--- config.mk ---
export PLATFORM = ihp-sg13g2
export DESIGN_NAME = pipe_csel_adder_flat
export DESIGN_NICKNAME = d
export VERILOG_FILES = /design/src/rtl/pipe_csel_adder_if.sv /design/src/rtl/pipe_csel_adder.sv /design/src/flat_wrapper.sv
export SDC_FILE = /design/constraint.sdc
export NUM_CORES = 1
export LEC_CHECK = 0
export ABC_AREA = 0
export BUFFER_PORTS_ARGS = -buffer_cell sg13g2_buf_1
export CAP_MARGIN = 20
export CORE_AREA = 18 18 140 143
export CTS_CLUSTER_SIZE = 7
export DETAILED_ROUTE_END_ITERATION = 10
export DIE_AREA = 0 0 158 161
export PLACE_DENSITY = 0.83
export SETUP_SLACK_MARGIN = 0.3
export SYNTH_ARGS = -nofsm -noshare
export SYNTH_HDL_FRONTEND = slang
export SYNTH_SLANG_ARGS = --single-unit
export TNS_END_PERCENT = 50
--- constraint.sdc ---
create_clock -name i_clk -period 1.8 [get_ports i_clk]
set_input_delay 0.54 -clock i_clk [delete_from_list [all_inputs] [get_ports i_clk]]
set_output_delay 0.54 -clock i_clk [all_outputs]
set_load 0.005 [all_outputs]
--- src/rtl/pipe_csel_adder_if.sv ---
// -----------------------------------------------------------------------------
// pipe_csel_adder_if
//   Operand/result handshake bundle for the pipelined carry-select adder.
//
//   Input side  : i_valid / o_ready handshake carrying i_valA, i_valB,
//                 i_carry (add-mode carry-in) and i_sub (1 = A-B).
//   Output side : o_valid / i_ready handshake carrying o_sum and o_carry
//                 (o_carry in subtract mode means "no borrow").
//   o_overflow  : signed overflow flag, present only when CSEL_OVF_EN is
//                 defined.
//
//   Modports:
//     slave  - the adder itself (consumes operands, produces results)
//     master - whoever feeds operands and drains results
// -----------------------------------------------------------------------------
interface pipe_csel_adder_if #(
  parameter int AW = 16
);
  logic          i_valid;
  logic          o_ready;
  logic [AW-1:0] i_valA;
  logic [AW-1:0] i_valB;
  logic          i_carry;
  logic          i_sub;
  logic          o_valid;
  logic          i_ready;
  logic [AW-1:0] o_sum;
  logic          o_carry;
`ifdef CSEL_OVF_EN
  logic          o_overflow;
`endif

  modport slave (
    input  i_valid, i_valA, i_valB, i_carry, i_sub, i_ready,
    output o_ready, o_valid, o_sum, o_carry
`ifdef CSEL_OVF_EN
    , output o_overflow
`endif
  );

  modport master (
    output i_valid, i_valA, i_valB, i_carry, i_sub, i_ready,
    input  o_ready, o_valid, o_sum, o_carry
`ifdef CSEL_OVF_EN
    , input o_overflow
`endif
  );
endinterface

--- src/rtl/pipe_csel_adder.sv ---
// -----------------------------------------------------------------------------
// pipe_csel_adder
//   Pipelined carry-select adder/subtractor. The operand is cut into
//   NSEG = AW/SW segments; stage k resolves segment k by precomputing the
//   segment sum for carry-in 0 and 1 and picking one with the carry registered
//   by stage k-1 (stage 0 uses the operation carry-in). Latency is NSEG
//   cycles, throughput one operation per cycle, with full backpressure.
//
//   Parameters:
//     AW - operand/result width (multiple of SW)
//     SW - segment width; AW/SW is the pipeline depth (>= 1)
//
//   Ports:
//     i_clk   - clock, rising edge
//     i_rst_n - asynchronous active-low reset; flushes all in-flight data
//     bus     - pipe_csel_adder_if.slave (operand and result handshakes)
//
//   Optional feature (macro CSEL_OVF_EN):
//     adds bus.o_overflow, the registered signed two's-complement overflow of
//     the operation, aligned with o_sum.
// -----------------------------------------------------------------------------
module pipe_csel_adder #(
  parameter int AW = 16,
  parameter int SW = 4
) (
  input  logic                   i_clk,
  input  logic                   i_rst_n,
  pipe_csel_adder_if.slave       bus
);

  localparam int NSEG = AW / SW;

  // Per-stage registers. Each stage carries the full operand width; the
  // lower (already resolved) operand segments and the upper (not yet
  // resolved) sum segments are dead and get trimmed by synthesis.
  logic [AW-1:0]   aReg   [NSEG];
  logic [AW-1:0]   bReg   [NSEG];
  logic [AW-1:0]   sumReg [NSEG];
  logic [NSEG-1:0] carryReg;
  logic [NSEG-1:0] validReg;

  // Stage inputs (what each stage loads when the pipe advances)
  logic [AW-1:0]   inA    [NSEG];
  logic [AW-1:0]   inB    [NSEG];
  logic [AW-1:0]   inSum  [NSEG];
  logic [NSEG-1:0] inCarry;
  logic [NSEG-1:0] inValid;

  // Stage results after the carry select
  logic [AW-1:0]   nxtSum [NSEG];
  logic [NSEG-1:0] nxtCarry;

  logic            advEn;
  logic [AW-1:0]   bEff;
  logic            cinEff;

  // The whole pipe moves as one: it advances whenever the output register is
  // empty or being drained this cycle, which is also when input is accepted.
  assign advEn = !validReg[NSEG-1] || bus.i_ready;

  // Operand prep: subtract is A + ~B + 1, so i_carry is ignored in that mode.
  always_comb begin
    if (bus.i_sub) begin
      bEff   = ~bus.i_valB;
      cinEff = 1'b1;
    end else begin
      bEff   = bus.i_valB;
      cinEff = bus.i_carry;
    end
  end

  // Stage input routing: stage 0 takes the prepared operands, later stages
  // take the registers of the stage below.
  always_comb begin
    inA[0]     = bus.i_valA;
    inB[0]     = bEff;
    inSum[0]   = {AW{1'b0}};
    inCarry[0] = cinEff;
    inValid[0] = bus.i_valid;
    for (int k = 1; k < NSEG; k++) begin
      inA[k]     = aReg[k-1];
      inB[k]     = bReg[k-1];
      inSum[k]   = sumReg[k-1];
      inCarry[k] = carryReg[k-1];
      inValid[k] = validReg[k-1];
    end
  end

  // Carry-select per stage: both candidate sums are formed from the segment
  // operands only, the incoming carry just picks one.
  always_comb begin : stageSel
    logic [SW-1:0] segA;
    logic [SW-1:0] segB;
    logic [SW:0]   sum0;
    logic [SW:0]   sum1;
    logic [SW:0]   selSum;
    segA   = {SW{1'b0}};
    segB   = {SW{1'b0}};
    sum0   = {(SW+1){1'b0}};
    sum1   = {(SW+1){1'b0}};
    selSum = {(SW+1){1'b0}};
    for (int k = 0; k < NSEG; k++) begin
      segA = inA[k][k*SW +: SW];
      segB = inB[k][k*SW +: SW];
      sum0 = {1'b0, segA} + {1'b0, segB};
      sum1 = {1'b0, segA} + {1'b0, segB} + {{SW{1'b0}}, 1'b1};
      if (inCarry[k]) begin
        selSum = sum1;
      end else begin
        selSum = sum0;
      end
      nxtSum[k]               = inSum[k];
      nxtSum[k][k*SW +: SW]   = selSum[SW-1:0];
      nxtCarry[k]             = selSum[SW];
    end
  end

  // Pipeline registers: all stages load together on advance and hold
  // otherwise; bubbles travel as cleared valid bits.
  always_ff @(posedge i_clk or negedge i_rst_n) begin
    if (!i_rst_n) begin
      for (int k = 0; k < NSEG; k++) begin
        aReg[k]   <= {AW{1'b0}};
        bReg[k]   <= {AW{1'b0}};
        sumReg[k] <= {AW{1'b0}};
      end
      carryReg <= {NSEG{1'b0}};
      validReg <= {NSEG{1'b0}};
    end else if (advEn) begin
      for (int k = 0; k < NSEG; k++) begin
        aReg[k]   <= inA[k];
        bReg[k]   <= inB[k];
        sumReg[k] <= nxtSum[k];
      end
      carryReg <= nxtCarry;
      validReg <= inValid;
    end
  end

  assign bus.o_ready = advEn;
  assign bus.o_valid = validReg[NSEG-1];
  assign bus.o_sum   = sumReg[NSEG-1];
  assign bus.o_carry = carryReg[NSEG-1];

`ifdef CSEL_OVF_EN
  logic ovfNxt;
  logic ovfReg;

  // Carry into the MSB is recovered as a^b^s at that bit; overflow is that
  // carry disagreeing with the carry out of the MSB.
  always_comb begin
    ovfNxt = inA[NSEG-1][AW-1] ^ inB[NSEG-1][AW-1] ^ nxtSum[NSEG-1][AW-1]
           ^ nxtCarry[NSEG-1];
  end

  // Overflow flag travels with the last stage so it stays aligned with o_sum.
  always_ff @(posedge i_clk or negedge i_rst_n) begin
    if (!i_rst_n) begin
      ovfReg <= 1'b0;
    end else if (advEn) begin
      ovfReg <= ovfNxt;
    end
  end

  assign bus.o_overflow = ovfReg;
`endif

endmodule

--- src/flat_wrapper.sv ---
// flat-port wrapper written by rule: the top's interface ports become plain ports
module pipe_csel_adder_flat 
#(
  parameter int AW = 16,
  parameter int SW = 4
)
  (i_clk, i_rst_n, bus_i_valid, bus_i_valA, bus_i_valB, bus_i_carry, bus_i_sub, bus_i_ready, bus_o_ready, bus_o_valid, bus_o_sum, bus_o_carry);
  pipe_csel_adder_if #(.AW(AW)) bus_i ();
  input  logic i_clk;
  input  logic i_rst_n;
  input wire logic [$bits(bus_i.i_valid)-1:0] bus_i_valid;
  input wire logic [$bits(bus_i.i_valA)-1:0] bus_i_valA;
  input wire logic [$bits(bus_i.i_valB)-1:0] bus_i_valB;
  input wire logic [$bits(bus_i.i_carry)-1:0] bus_i_carry;
  input wire logic [$bits(bus_i.i_sub)-1:0] bus_i_sub;
  input wire logic [$bits(bus_i.i_ready)-1:0] bus_i_ready;
  output wire logic [$bits(bus_i.o_ready)-1:0] bus_o_ready;
  output wire logic [$bits(bus_i.o_valid)-1:0] bus_o_valid;
  output wire logic [$bits(bus_i.o_sum)-1:0] bus_o_sum;
  output wire logic [$bits(bus_i.o_carry)-1:0] bus_o_carry;
  assign bus_i.i_valid = bus_i_valid;
  assign bus_i.i_valA = bus_i_valA;
  assign bus_i.i_valB = bus_i_valB;
  assign bus_i.i_carry = bus_i_carry;
  assign bus_i.i_sub = bus_i_sub;
  assign bus_i.i_ready = bus_i_ready;
  assign bus_o_ready = bus_i.o_ready;
  assign bus_o_valid = bus_i.o_valid;
  assign bus_o_sum = bus_i.o_sum;
  assign bus_o_carry = bus_i.o_carry;
  pipe_csel_adder #(.AW(AW), .SW(SW)) u_core (.i_clk(i_clk), .i_rst_n(i_rst_n), .bus(bus_i));
endmodule
==> summary.log <==
[worst_setup_path] critical-path maximum fanout 6
[clock_network] library cell used as clock root buffer buf_4
[clock_network] maximum clock path buffer count 2
[sta] endpoints failing hold 0
[synth] fraction of synthesized cell area taken by the top area cell type 58.6%
[global_routing] via count of the first global-routing pass 3083
[floorplan] x dimension of the die 158 um
[final_layout] Total Nets Final 520
[worst_setup_path] Setup Crit Path Kind in2out
[routing] 1st-pass router iterations 4
[floorplan] I/O pin count 57
[sta] setup violation total in the final timing report 0
[synth] synth cell count leaders dfrbpq_1 (96), mux2_1 (64), o21ai_1 (47)
[routing] number of design-rule violations left by the first detailed-router iteration 145
[global_routing] Overall Global Routing Usage 6.52%
[synth] count of cell types in the netlist 25
[synth] fraction of the yosys area taken by sequential cells 58.6%
[synth] cell area after synthesis 8020 um2
[routing] Routed WL per cell 24.0 um
[power_and_ir_drop] Total Power Consumption 7340 uW
[clock_network] number of buffers inserted during clock tree synthesis 17
[clock_network] clock net sink count 96
[run_status] run status complete, but fails checks
[final_layout] fraction of layout cells with a size suffix above 1 4.58%
[placement] routability cong. 0.495
[power_and_ir_drop] worst supply voltage drop on vdd 12.6 mV
[global_routing] wire length of the first global-routing pass 19000 um
[sta] setup repair after global routing missed its margin no
[sta] skew final 0.00324 ns
[synth] Synth Net Count 413
[sta] clock period minus worst slack 1.41 ns
[synth] synth warn 1
[placement] HPWL after DPL 9000 um
[global_routing] Metal2 capacity usage during global routing 16.4%
[synth] Synth Flop Type dfrbpq_1
[floorplan] Floorplan Core Area 14700 um2
[synth] cell with the most instances after synthesis dfrbpq_1
[global_routing] GR peak layer Metal2
[worst_setup_path] crit path launch type input pin
[routing] count of antenna-violating nets left after detailed routing 0
[sta] Max Clk Rate 0.709 GHz
[placement] worst slack at placement 0.0881 ns
[synth] number of cells produced by synthesis 375
[global_routing] largest net degree at the start of global routing 17
[floorplan] effective utilization at floorplan 54.6%
[synth] average cell area after synthesis 21.4 um2
[synth] flip-flop and latch count after synthesis 96
[synth] post-synthesis cell type with the largest combined area dfrbpq_1
[power_and_ir_drop] power share of the clock group 15.6%
[final_layout] diode count 0
[power_and_ir_drop] Sw Share 21.3%
[clock_network] CTS tree built
[sta] Tightest Pin Transition 0.238 ns
[routing] number of vias per cell after detailed routing 6.04
[floorplan] inserted tap cell count 0
[placement] Port Buf Inserts 56
[sta] max-fanout violation count 1
[job] max-cap check violation count 0
[sta] headroom to the max-slew limit 90.5%
[routing] total routed wirelength 11500 um
[power_and_ir_drop] proportion of power drawn by flip-flops and latches 61.8%
[global_routing] antenna violations before repair 0
[routing] DR vias 2900
[hold_path] HP Class reg2reg
[synth] cell types occupying the most area after synthesis dfrbpq_1 (59%), mux2_1 (14%), xnor2_1 (6.5%)
[global_routing] Metal4 demand-to-capacity share in global routing 0.227%
[power_and_ir_drop] LEAKAGE 0.413 uW
[global_routing] Overflow after GRT 0
[floorplan] Die Area 25400 um2
[global_routing] Metal3 Resource Use GR 10.1%
[clock_network] Clock Latency Late Sink 0.34 ns
[worst_setup_path] Register-to-Register Setup Slack 0.55 ns
[worst_setup_path] Critical Path RT 1.26 ns
[clock_network] Clock transition at path regs 0.03 ns
[power_and_ir_drop] P_int 5780 uW
[routing] DRC violations left 0
[floorplan] Chip Height 161 um
[final_layout] P&R area growth vs syn 12.6%
[power_and_ir_drop] power spent charging and discharging nets 1560 uW
[worst_setup_path] Arr. time, crit path 0.87 ns
[power_and_ir_drop] logic gate share of total power 22.7%
[worst_setup_path] Critical Path End Type output pin
[sta] Max Slew Vio Count 0
[power_and_ir_drop] PwrDens 813 nW/um2
[sta] final setup margin 0.390 ns
[run_status] violated checks fanout limit
[floorplan] row count 32
[sta] part of the cycle the worst path needs 78.3%
[clock_network] H-tree depth reported by CTS 4
[sta] aggregate negative setup slack 0 ns
final timing paths:
kind                                                  startpoint                          endpoint  cells after the start
worst min-delay path            u_core.bus.o_sum[13]$_DFFE_PN0P_  u_core.bus.o_sum[13]$_DFFE_PN0P_                      2
worst max register to register    u_core.validReg[3]$_DFFE_PN0P_      u_core.inSum[16]$_DFFE_PN0P_                      5
max in group asynchronous                                i_rst_n       u_core.aReg[47]$_DFFE_PN0P_                      3
worst min register to register  u_core.bus.o_sum[13]$_DFFE_PN0P_  u_core.bus.o_sum[13]$_DFFE_PN0P_                      2
min in group asynchronous                                i_rst_n       u_core.aReg[31]$_DFFE_PN0P_                      2
worst max-delay path                                 bus_i_ready                       bus_o_ready                      4
per-stage QoR:
stage | util [%] | instance area [um2] | cells | hold WS, ns
3_3_place_gp | 58.7 | 8620 | 460 | 0.271
6_report | 61.5 | 9040 | 480 | 0.286
2_1_floorplan | - | 8020 | 375 | 0.262
4_1_cts | 61.4 | 9020 | 477 | 0.287
3_5_place_dp | 58.7 | 8620 | 460 | 0.278
5_1_grt | 61.5 | 9040 | 480 | 0.307
registers in the layout (all words and copies together) (netlist names):
| signal | cells |
|---|---|
| u_core.aReg | 24 |
| u_core.bReg | 24 |
| u_core.bus.o_sum | 16 |
| u_core.carryReg | 4 |
| u_core.inSum | 24 |
| u_core.validReg | 4 |
final cells by class:
type	instances	area (um2)
clock buffers	17	392
repair buffers	107	782
multi-input cells	255	3130
inverters	5	29.0
fillers	714	5650
flip-flops and latches	96	4700
power groups by stage:
| stage | clock (uW) | sequential (uW) | combinational [uW] |
|---|---|---|---|
| 2_1_floorplan | 0 | 4460 | 1270 |
| 3_3_place_gp | 0 | 4550 | 1590 |
| 3_5_place_dp | 0 | 4580 | 1660 |
| 4_1_cts | 1170 | 4560 | 1670 |
| 5_1_grt | 1250 | 4640 | 1860 |
| 6_report | 1140 | 4540 | 1660 |
worst max-delay path, cell delays in order:
cell,delay [ns]
buf_1,0.05
nor2b_1,0.09
inv_2,0.09
buf_1,0.10
repair_timing:
action | CTS | global route
pin swaps | 0 | 0
resized for setup | 1 | 0
endpoints found under the setup margin | 1 | 1
hold buffers | 0 | 0
setup buffers | 0 | 3
kinds of logic after synthesis:
kind of cell / after synthesis / synth area share (%)
flip-flops: 96 / 58.6
AO/OA/AOI/OAI: 64 / 7.51
AND/OR/NAND/NOR: 78 / 7.89
multiplexers: 65 / 14.9
XOR/XNOR: 48 / 8.68
buffers and inverters: 24 / 2.35
routing by layer:
layer / up-vias / routed length, um
Metal1: 1585 / -
Metal2: 1259 / 6370
Metal3: 56 / 4840
Metal4: 0 / 317
Metal5: - / 0
cell usage in the layout, fill, tap and decap left out:
cell      count
and3_1        2
nor2b_1       5
buf_4         1
nor2_1       13
nor3_1        7
mux2_1       64
buf_2         3
a21oi_1      10
xor2_1       12
nand2b_2      1
a221oi_1      1
buf_1       104
nand3_1       1
a21o_1        3
o21ai_1      47
a22oi_1       3
xnor2_1      36
mux4_1        1
nand2b_1      4
and2_1        4
nand4_1       2
nand2_1      37
dfrbpq_1     96
or2_1         2
buf_8        16
inv_1         4
inv_2         1
(Power assumes the default switching activity.)
